===== src/rtl/reg_read_hazard_ctrl_if.sv =====
// ID-stage operand-read handshake between the pipeline and the register read hazard controller.
// Optional HAZ_WB_BYPASS_EN adds the bypass_sel operand-select return path.
interface reg_read_hazard_ctrl_if #(
    parameter int NREG    = 4,
    parameter int STALL_W = 16
);
    localparam int IDX_W = $clog2(NREG);

    logic               id_valid;
    logic [IDX_W-1:0]   id_rs1;
    logic               id_use_rs1;
    logic [IDX_W-1:0]   id_rs2;
    logic               id_use_rs2;
    logic [IDX_W-1:0]   id_rd;
    logic               id_wr_rd;
    logic               flush;
    logic               wb_we;
    logic [IDX_W-1:0]   wb_rd;
    logic               stall;
    logic               issue;
    logic               bubble;
    logic [NREG-1:0]    pend_mask;
    logic [STALL_W-1:0] stall_cnt;
    logic               err;
`ifdef HAZ_WB_BYPASS_EN
    logic [1:0]         bypass_sel;
`endif

    modport master (
        output id_valid, id_rs1, id_use_rs1, id_rs2, id_use_rs2,
        output id_rd, id_wr_rd, flush, wb_we, wb_rd,
        input  stall, issue, bubble, pend_mask, stall_cnt, err
`ifdef HAZ_WB_BYPASS_EN
        , input bypass_sel
`endif
    );

    modport slave (
        input  id_valid, id_rs1, id_use_rs1, id_rs2, id_use_rs2,
        input  id_rd, id_wr_rd, flush, wb_we, wb_rd,
        output stall, issue, bubble, pend_mask, stall_cnt, err
`ifdef HAZ_WB_BYPASS_EN
        , output bypass_sel
`endif
    );
endinterface


===== src/rtl/reg_read_hazard_ctrl.sv =====
// Scoreboard-based read hazard controller for the 4x8 register file at the ID stage.
// Define HAZ_WB_BYPASS_EN to let a source waiting on its last in-flight write issue in the writeback cycle.
module reg_read_hazard_ctrl #(
    parameter int NREG    = 4,
    parameter int PEND_W  = 2,
    parameter int STALL_W = 16
) (
    input  logic                   clk,
    input  logic                   rst,
    reg_read_hazard_ctrl_if.slave  bus
);
    localparam int IDX_W = $clog2(NREG);
    localparam logic [PEND_W-1:0]  PEND_ZERO  = {PEND_W{1'b0}};
    localparam logic [PEND_W-1:0]  PEND_ONE   = {{(PEND_W-1){1'b0}}, 1'b1};
    localparam logic [PEND_W-1:0]  PEND_MAX   = {PEND_W{1'b1}};
    localparam logic [STALL_W-1:0] STALL_ZERO = {STALL_W{1'b0}};
    localparam logic [STALL_W-1:0] STALL_ONE  = {{(STALL_W-1){1'b0}}, 1'b1};
    localparam logic [STALL_W-1:0] STALL_MAX  = {STALL_W{1'b1}};

    logic [PEND_W-1:0]  pending_r     [NREG];
    logic [PEND_W-1:0]  pending_nxt_s [NREG];
    logic [NREG-1:0]    pend_mask_r;
    logic [NREG-1:0]    pend_mask_nxt_s;
    logic [STALL_W-1:0] stall_cnt_r;
    logic               err_r;
    logic               err_set_s;

    logic [PEND_W-1:0]  pend_rs1_s;
    logic [PEND_W-1:0]  pend_rs2_s;
    logic [PEND_W-1:0]  pend_rd_s;
    logic               byp1_s;
    logic               byp2_s;
    logic               raw1_s;
    logic               raw2_s;
    logic               full_s;
    logic               stall_s;
    logic               issue_s;
    logic               bubble_s;
    logic [NREG-1:0]    inc_s;
    logic [NREG-1:0]    dec_s;

    // Scoreboard lookup for the three operand indices of the ID instruction.
    always_comb begin
        pend_rs1_s = pending_r[bus.id_rs1];
        pend_rs2_s = pending_r[bus.id_rs2];
        pend_rd_s  = pending_r[bus.id_rd];
    end

`ifdef HAZ_WB_BYPASS_EN
    // A source is forwardable only when the write retiring now is its last outstanding one.
    always_comb begin
        byp1_s = bus.id_use_rs1 & bus.wb_we & (bus.wb_rd == bus.id_rs1) & (pend_rs1_s == PEND_ONE);
        byp2_s = bus.id_use_rs2 & bus.wb_we & (bus.wb_rd == bus.id_rs2) & (pend_rs2_s == PEND_ONE);
    end

    // Operand select only means something for an instruction that actually issues.
    always_comb begin
        bus.bypass_sel = {byp2_s, byp1_s} & {2{issue_s}};
    end
`else
    // Without forwarding no hazard is ever waived.
    always_comb begin
        byp1_s = 1'b0;
        byp2_s = 1'b0;
    end
`endif

    // Hazard evaluation and issue/stall/bubble decision.
    always_comb begin
        raw1_s   = bus.id_use_rs1 & (pend_rs1_s != PEND_ZERO) & ~byp1_s;
        raw2_s   = bus.id_use_rs2 & (pend_rs2_s != PEND_ZERO) & ~byp2_s;
        // A full destination counter must not take another writer.
        full_s   = bus.id_wr_rd & (pend_rd_s == PEND_MAX);
        stall_s  = bus.id_valid & ~bus.flush & (raw1_s | raw2_s | full_s);
        issue_s  = bus.id_valid & ~bus.flush & ~stall_s;
        bubble_s = (bus.id_valid & ~issue_s) | bus.flush;
    end

    // Per-register increment (issued writer) and decrement (writeback) strobes.
    always_comb begin
        inc_s = {NREG{1'b0}};
        dec_s = {NREG{1'b0}};
        for (int i = 0; i < NREG; i++) begin
            inc_s[i] = issue_s & bus.id_wr_rd & (bus.id_rd == IDX_W'(i));
            dec_s[i] = bus.wb_we & (bus.wb_rd == IDX_W'(i));
        end
    end

    // Next scoreboard state; out-of-range updates saturate and raise the error flag.
    always_comb begin
        err_set_s       = 1'b0;
        pend_mask_nxt_s = {NREG{1'b0}};
        for (int i = 0; i < NREG; i++) begin
            pending_nxt_s[i] = pending_r[i];
            case ({inc_s[i], dec_s[i]})
                2'b10: begin
                    if (pending_r[i] == PEND_MAX) begin
                        pending_nxt_s[i] = PEND_MAX;
                        err_set_s        = 1'b1;
                    end else begin
                        pending_nxt_s[i] = pending_r[i] + PEND_ONE;
                    end
                end
                2'b01: begin
                    if (pending_r[i] == PEND_ZERO) begin
                        pending_nxt_s[i] = PEND_ZERO;
                        err_set_s        = 1'b1;
                    end else begin
                        pending_nxt_s[i] = pending_r[i] - PEND_ONE;
                    end
                end
                default: begin
                    pending_nxt_s[i] = pending_r[i];
                end
            endcase
            pend_mask_nxt_s[i] = (pending_nxt_s[i] != PEND_ZERO);
        end
    end

    // Scoreboard counters and their registered non-zero view.
    always_ff @(posedge clk) begin
        if (!rst) begin
            for (int i = 0; i < NREG; i++) begin
                pending_r[i] <= PEND_ZERO;
            end
            pend_mask_r <= {NREG{1'b0}};
        end else begin
            for (int i = 0; i < NREG; i++) begin
                pending_r[i] <= pending_nxt_s[i];
            end
            pend_mask_r <= pend_mask_nxt_s;
        end
    end

    // Saturating stall-cycle counter.
    always_ff @(posedge clk) begin
        if (!rst) begin
            stall_cnt_r <= STALL_ZERO;
        end else if (stall_s && (stall_cnt_r != STALL_MAX)) begin
            stall_cnt_r <= stall_cnt_r + STALL_ONE;
        end else begin
            stall_cnt_r <= stall_cnt_r;
        end
    end

    // Sticky scoreboard error, cleared only by reset.
    always_ff @(posedge clk) begin
        if (!rst) begin
            err_r <= 1'b0;
        end else begin
            err_r <= err_r | err_set_s;
        end
    end

    assign bus.stall     = stall_s;
    assign bus.issue     = issue_s;
    assign bus.bubble    = bubble_s;
    assign bus.pend_mask = pend_mask_r;
    assign bus.stall_cnt = stall_cnt_r;
    assign bus.err       = err_r;
endmodule


===== src/flat_wrapper.sv =====
// flat-port wrapper written by rule: the top's interface ports become plain ports
module reg_read_hazard_ctrl_flat 
#(
    parameter int NREG    = 4,
    parameter int PEND_W  = 2,
    parameter int STALL_W = 16
)
  (clk, rst, bus_id_valid, bus_id_rs1, bus_id_use_rs1, bus_id_rs2, bus_id_use_rs2, bus_id_rd, bus_id_wr_rd, bus_flush, bus_wb_we, bus_wb_rd, bus_stall, bus_issue, bus_bubble, bus_pend_mask, bus_stall_cnt, bus_err);
  reg_read_hazard_ctrl_if #(.NREG(NREG), .STALL_W(STALL_W)) bus_i ();
  input  logic clk;
  input  logic rst;
  input wire logic [$bits(bus_i.id_valid)-1:0] bus_id_valid;
  input wire logic [$bits(bus_i.id_rs1)-1:0] bus_id_rs1;
  input wire logic [$bits(bus_i.id_use_rs1)-1:0] bus_id_use_rs1;
  input wire logic [$bits(bus_i.id_rs2)-1:0] bus_id_rs2;
  input wire logic [$bits(bus_i.id_use_rs2)-1:0] bus_id_use_rs2;
  input wire logic [$bits(bus_i.id_rd)-1:0] bus_id_rd;
  input wire logic [$bits(bus_i.id_wr_rd)-1:0] bus_id_wr_rd;
  input wire logic [$bits(bus_i.flush)-1:0] bus_flush;
  input wire logic [$bits(bus_i.wb_we)-1:0] bus_wb_we;
  input wire logic [$bits(bus_i.wb_rd)-1:0] bus_wb_rd;
  output wire logic [$bits(bus_i.stall)-1:0] bus_stall;
  output wire logic [$bits(bus_i.issue)-1:0] bus_issue;
  output wire logic [$bits(bus_i.bubble)-1:0] bus_bubble;
  output wire logic [$bits(bus_i.pend_mask)-1:0] bus_pend_mask;
  output wire logic [$bits(bus_i.stall_cnt)-1:0] bus_stall_cnt;
  output wire logic [$bits(bus_i.err)-1:0] bus_err;
  assign bus_i.id_valid = bus_id_valid;
  assign bus_i.id_rs1 = bus_id_rs1;
  assign bus_i.id_use_rs1 = bus_id_use_rs1;
  assign bus_i.id_rs2 = bus_id_rs2;
  assign bus_i.id_use_rs2 = bus_id_use_rs2;
  assign bus_i.id_rd = bus_id_rd;
  assign bus_i.id_wr_rd = bus_id_wr_rd;
  assign bus_i.flush = bus_flush;
  assign bus_i.wb_we = bus_wb_we;
  assign bus_i.wb_rd = bus_wb_rd;
  assign bus_stall = bus_i.stall;
  assign bus_issue = bus_i.issue;
  assign bus_bubble = bus_i.bubble;
  assign bus_pend_mask = bus_i.pend_mask;
  assign bus_stall_cnt = bus_i.stall_cnt;
  assign bus_err = bus_i.err;
  reg_read_hazard_ctrl #(.NREG(NREG), .PEND_W(PEND_W), .STALL_W(STALL_W)) u_core (.clk(clk), .rst(rst), .bus(bus_i));
endmodule

===== config.mk =====
export PLATFORM = asap7
export DESIGN_NAME = reg_read_hazard_ctrl_flat
export DESIGN_NICKNAME = d
export VERILOG_FILES = /design/src/rtl/reg_read_hazard_ctrl_if.sv /design/src/rtl/reg_read_hazard_ctrl.sv /design/src/flat_wrapper.sv
export SDC_FILE = /design/constraint.sdc
export NUM_CORES = 1
export LEC_CHECK = 0
export ABC_AREA = 1
export BUFFER_PORTS_ARGS = -buffer_cell BUFx4_ASAP7_75t_R
export CORE_MARGIN = 1.2
export CORE_UTILIZATION = 40
export CORNER = BC
export DETAILED_ROUTE_END_ITERATION = 16
export RECOVER_POWER = 50
export SLEW_MARGIN = 20
export SYNTH_ARGS = -nofsm -noshare
export SYNTH_HDL_FRONTEND = slang
export SYNTH_SLANG_ARGS = --single-unit

===== constraint.sdc =====
# times in ps, capacitances in fF
create_clock -name clk -period 220 [get_ports clk]
set_input_delay 44 -clock clk [delete_from_list [all_inputs] [get_ports clk]]
set_output_delay 44 -clock clk [all_outputs]
set_load 10 [all_outputs]

; Word level (Yosys, flattened, before mapping)
; Memory sizes are Yosys's and may differ from the RTL's.
; Cells that the tools add are included.
[classes]
add_sub_neg = 9
n_eq_ne = 20
n_mux = 30
bitwise = 27
n_reduce_logical = 13
[op_table]
columns = op, count
row1 = "2-bit == test, second input constant", 13
row2 = 2-bit 2-to-1 mux, 12
row3 = "16-bit by 1-bit adder with 16-bit output, second input constant", 1
row4 = 1-bit AND, 16
row5 = "16-bit inequality test, second input constant", 1
row6 = 2-bit one-hot mux with 2 select lines, 4
row7 = "2-bit by 1-bit == test with 1-bit output, second input constant", 6
row8 = 2-bit logical NOT, 6
row9 = 2-bit nonzero test, 6
row10 = 1-bit 2-to-1 mux, 10
row11 = "2-bit by 1-bit adder with 2-bit output, second input constant", 4
row12 = 1-bit bitwise OR, 8
row13 = 1-bit one-hot mux with 2 select lines, 4
row14 = "2-bit by 1-bit subtractor with 2-bit output, second input constant", 4
row15 = 1-bit inverter, 3
row16 = 1-bit logical AND, 1
[word_totals]
ff_bits = 21
ram_bits = 8
in_bits = 16
elab_cells = 103
memories = 1
[mem_list]
columns = memory, depth, width, read_ports, rd_clocked_by_memory_dff, wr, line_no
row1 = u_core.pending_r, 4, 2, 7, 0, 4, reg_read_hazard_ctrl.sv:20  ; logic [PEND_W-1:0] pending_r [NREG];

; Longest topological paths before layout
; An unclocked memory read counts as a cell.
[depth]
ltp_word = 19
mapped_depth = 14
mapped_depth_nobuf = 13

; Least setup slack after synthesis
; Ideal clock, no wire load.
[synth_timing]
kind = reg-to-reg
from = register u_core.stall_cnt_r[4] (netlist: u_core.bus.stall_cnt[4])
to = register u_core.stall_cnt_r[5] (netlist: u_core.bus.stall_cnt[5])
arrival_ps = 254.7
required_time_ps = 204.8
setup_slack_ps = -50.0
path_stages_with_launch = 12
synth_period_minus_slack_ps = 270.0
path_cell_list = DFFHQNx1 > INVx1 > NAND2x2 > NOR2x2 > NAND2x2 > NOR2x2 > AND3x4 > NAND2x2 > OAI21x1 > BUFx4f > OAI21x1 > AND3x2
[synth_between]
elab_chain_cells = 2
elab_cells_between_ends = 3
classes_between = 1 x add/sub / 1 x eq/ne / 1 x reduce/logical
[synth_lines]
columns = element, line_no
row1 = from (decl), reg_read_hazard_ctrl.sv:24  ; logic [STALL_W-1:0] stall_cnt_r;
row2 = from (signal assigned), reg_read_hazard_ctrl.sv:140  ; stall_cnt_r <= stall_cnt_r + STALL_ONE;
row3 = from (signal assigned), reg_read_hazard_ctrl.sv:142  ; stall_cnt_r <= stall_cnt_r;
row4 = branches (longest 2 deep; another with 16-bit by 1-bit adder with 16-bit output), n/a
; Parallel ways; which one is timed is not known.
; A chain may end at the register's enable or synchronous reset.

==> metrics.log <==
[metrics] layout-stage area growth over the synthesis result: 38.5%
[metrics] setup violation total in the final timing report: 24
[metrics] post-detailed-route wirelength per cell: 1.37 um
[metrics] # hold bufs at CTS: 0
[metrics] endpoint required time on the critical path: 176 ps
[metrics] critical path cell sequence: INVx2 -> NAND2x1 -> AOI21x1 -> INVx1 -> AOI21x1 -> NAND2x1 -> AO21x2 -> BUFx3 -> NAND2x2 -> BUFx6f
[metrics] minimum setup slack among reg-to-reg paths: -15 ps
[metrics] worst hold start: rst
[metrics] final-report max-slew violation count: 0
[metrics] total die area: 127 um2
[metrics] post-synthesis net count: 292
[metrics] post-layout utilization of the core: 57.1%
[metrics] largest voltage drop on the vdd net: 2.38 mV
[metrics] number of antenna-violating nets in the routed design: 0
[metrics] dpl hpwl: 506 um
[metrics] # port buffers: 39
[metrics] data arrival time at the worst-slack endpoint: 208 ps
[metrics] worst hold-check slack: 32.3 ps
[metrics] CP max-delay cell: DFFHQNx1_ASAP7_75t_R
[metrics] run status: finished with violations
[metrics] proportion of layout cells with a drive suffix above 1: 44.7%
[metrics] synthesized cell area: 31.3 um2
[metrics] final critical path time including I/O delays and setup: 252 ps
[metrics] clock tree from TritonCTS: built
[metrics] worst-case clock skew: 2.45 ps
[metrics] post-synthesis instance total: 276
[metrics] height of the die: 11.2 um
[metrics] top fanout value on the critical path: 3
[metrics] Worst Hold Endpoint: u_core.bus.stall_cnt[4]
[metrics] Setup crit start kind: register
[metrics] power density over cell area: 9200 nW/um2
[metrics] internal power component: 0.282 mW
[metrics] switching power: 0.117 mW
[metrics] H-Tree Depth: 2
[metrics] Worst Reg2Reg Path Length in Cells: 12
[metrics] worst setup path category: register to output port
[metrics] transition time of the tightest slew-check pin: 78.7 ps
[metrics] diodes inserted: 0
[metrics] Synth Register Bits: 29
[metrics] number of nets in the layout: 386
[metrics] hold violation total from the final report: 0
[metrics] fraction of the cycle the final worst path needs: 114%
[metrics] clock latency on the worst-skew pair: 36 ps
[metrics] average via count per standard cell: 5.56
[metrics] Reg-to-Reg Start: u_core.bus.stall_cnt[0]
[metrics] global placement routability congestion: 0.549
[metrics] area share of fa/ha/maj cells after synthesis: 0.419%
[metrics] clock share of power: 28.5%
[metrics] placeable core area: 76.0 um2
[metrics] main combinational cell family by area after synthesis: compound AO/OA/AOI/OAI gates
[metrics] RSZ-0062 raised after global routing: yes
[metrics] largest net degree at the start of global routing: 14
[metrics] post-synthesis compound-gate area fraction: 30.2%
[metrics] total of max-cap violations: 0
[metrics] max_slew headroom: 75.4%
[metrics] count of standard-cell rows: 32
[metrics] Yosys Warn Count: 1
[metrics] leakage power summed over all cells: 31.2 nW
[metrics] xor/xnor cell area share of the yosys netlist: 0%
[metrics] starting DRC count in detailed routing: 23
[metrics] first-pass detailed-route iteration total: 3
[metrics] worst r2r dst: u_core.bus.stall_cnt[7]
[metrics] worst slack, placed: -24.9 ps
[metrics] Post-Synthesis Mean Instance Area: 0.113 um2
[metrics] Num CTS Buffers: 5
[metrics] Hold Path Depth: 3
[metrics] global-route total usage across every layer: 6.22%
[metrics] final wirelength: 597 um
[metrics] TritonCTS Sinks: 29
[metrics] number of fillers in the final layout: 444
[metrics] number of different library cells in the post-synthesis netlist: 28
[metrics] logic gate share of total power: 21.1%
[metrics] Root Driver: BUFx2_ASAP7_75t_R
[metrics] maximum buffer depth of the clock tree: 2
[metrics] sequential cell area fraction in the yosys report: 27.0%
[metrics] proportion of total power due to net switching: 29.3%
[metrics] die width: 11.2 um
[metrics] kind of end point of the critical path: output port
[metrics] failing checks: setup timing
[metrics] wire length of the first global-routing pass: 1020 um
[metrics] highest clock rate: 3.97 GHz
[metrics] vias: 2417
[metrics] Initial Utilization: 41.2%
[metrics] top-level port count: 40
[metrics] number of global-route vias before repair: 2344
[metrics] clock-pin slew reported for the worst setup and hold paths after clock tree synthesis: 20 ps
[metrics] sequential group share of total power: 50.4%
[metrics] delay contributed by the slowest stage of the critical path: 47 ps
[metrics] post-synthesis simple-gate area fraction: 29.7%
[metrics] Hold WC Path Type: input pin to register
[metrics] number of remaining DRC errors: 0
[metrics] global route total overflow: 0
[metrics] worst-case setup margin in the final layout: -31.7 ps
-- worst max-delay path by stage --
stage,from,to,slack [ps],cells after the start
final,u_core.pending_r[1][0],bus_bubble,-32,10
after global placement,bus_id_rd[0],u_core.bus.stall_cnt[7],-22,13
after floorplan,u_core.bus.stall_cnt[3],u_core.bus.stall_cnt[7],-42,12
after global routing,u_core.pending_r[2][1],bus_bubble,-41,9
after detailed placement,bus_id_rd[0],u_core.bus.stall_cnt[7],-25,13
after CTS,u_core.pending_r[3][1],bus_bubble,-33,9
-- metal layers --
metal	GRT usage [%]	vias up	routed length, um
M5	2.20	0	26
M2	14.9	1253	257
M3	11.2	86	267
M4	2.15	30	47
M6	0	0	0
M1	-	1048	-
M7	0	-	0
-- final cells by class --
type | instances | area (um2) | area share [%]
multi-input combinational | 173 | 19.9 | 45.8
timing repair buffer | 98 | 9.51 | 21.9
sequential | 29 | 8.50 | 19.6
inverter | 62 | 3.02 | 6.96
tap | 64 | 1.87 | 4.30
clock buffer | 8 | 0.583 | 1.34
timing repair inverter | 1 | 0.0583 | 0.134
-- placed cells by master, fill, tap and decap left out, types with 2 or more instances in the layout --
cell type / count
AND2x2_ASAP7_75t_R: 5
AND3x1_ASAP7_75t_R: 4
AND3x2_ASAP7_75t_R: 2
AND3x4_ASAP7_75t_R: 2
AO21x1_ASAP7_75t_R: 11
AOI211x1_ASAP7_75t_R: 8
AOI21x1_ASAP7_75t_R: 27
BUFx2_ASAP7_75t_R: 18
BUFx3_ASAP7_75t_R: 50
BUFx4_ASAP7_75t_R: 26
BUFx6f_ASAP7_75t_R: 12
DFFHQNx1_ASAP7_75t_R: 26
DFFHQNx2_ASAP7_75t_R: 3
INVx1_ASAP7_75t_R: 51
INVx2_ASAP7_75t_R: 8
INVx3_ASAP7_75t_R: 2
NAND2x1_ASAP7_75t_R: 21
NAND2x2_ASAP7_75t_R: 9
NAND3x2_ASAP7_75t_R: 2
NOR2x1_ASAP7_75t_R: 30
NOR2x2_ASAP7_75t_R: 8
NOR3x1_ASAP7_75t_R: 4
OA21x2_ASAP7_75t_R: 12
OAI21x1_ASAP7_75t_R: 20
-- repair_timing --
action,4_1_cts,5_1_grt
pin swaps,14,8
gates resized for setup,17,6
endpoints found under the setup margin,24,29
cloned,1,0
setup buffers,8,3
-- flip-flops by register name, summed over array words and instances, names as in the netlist --
name,flops
u_core.bus.err,1
u_core.bus.pend_mask,4
u_core.bus.stall_cnt,16
u_core.pending_r,8
-- synthesized netlist by cell type --
cell type / number / area share (%)
INVx2_ASAP7_75t_R: 1 / 0.19
AOI21x1_ASAP7_75t_R: 27 / 10
BUFx4f_ASAP7_75t_R: 1 / 0.37
OA22x2_ASAP7_75t_R: 1 / 0.47
AND3x4_ASAP7_75t_R: 2 / 1.3
AO21x1_ASAP7_75t_R: 12 / 3.4
AOI211x1_ASAP7_75t_R: 8 / 4.5
MAJx2_ASAP7_75t_R: 1 / 0.42
AOI22x1_ASAP7_75t_R: 1 / 0.47
INVx1_ASAP7_75t_R: 58 / 8.1
BUFx3_ASAP7_75t_R: 4 / 1.1
NOR3x1_ASAP7_75t_R: 5 / 2.6
OA21x2_ASAP7_75t_R: 12 / 3.9
OR4x1_ASAP7_75t_R: 1 / 0.33
INVx4_ASAP7_75t_R: 1 / 0.28
DFFHQNx1_ASAP7_75t_R: 29 / 27
NAND2x1_ASAP7_75t_R: 26 / 7.3
AND3x1_ASAP7_75t_R: 4 / 1.1
NOR2x1_ASAP7_75t_R: 34 / 9.5
BUFx12f_ASAP7_75t_R: 1 / 0.84
BUFx2_ASAP7_75t_R: 6 / 1.4
AND3x2_ASAP7_75t_R: 2 / 0.65
INVx3_ASAP7_75t_R: 2 / 0.47
NAND3x1_ASAP7_75t_R: 3 / 1.5
AND2x2_ASAP7_75t_R: 6 / 1.7
OAI21x1_ASAP7_75t_R: 20 / 7.4
NAND2x2_ASAP7_75t_R: 4 / 1.9
NOR2x2_ASAP7_75t_R: 4 / 1.9
-- power by group through the flow --
stage                     clock, mW  combinational (mW)  sequential, mW
after floorplan                   0              0.0565           0.209
after global placement            0              0.0808           0.209
after detailed placement          0              0.0812           0.209
after CTS                     0.116              0.0840           0.201
after global routing          0.123              0.0881           0.201
final                         0.114              0.0844           0.201
-- stage by stage --
stage	power, mW	instance area (um2)	setup TNS, ps	cells
after global placement	0.290	40.9	-466	415
after detailed placement	0.290	40.9	-546	415
final	0.399	43.4	-260	435
after floorplan	0.266	32.0	-562	276
after CTS	0.401	43.0	-236	432
after global routing	0.412	43.4	-500	435
-- cell families after synthesis --
| kind of cell | Yosys count |
|---|---|
| fa+ha+maj | 1 |
| buf+inv | 74 |
| simple gates | 91 |
| flops | 29 |
| compound gates | 81 |
-- worst max-delay path, delay by kind of cell, from the launching register on --
kind            cells  cell delay [ps]
simple gates        3               26
buf+inv             4               52
flops               1               47
compound gates      3               44
Power figures use the tool's default switching activity.
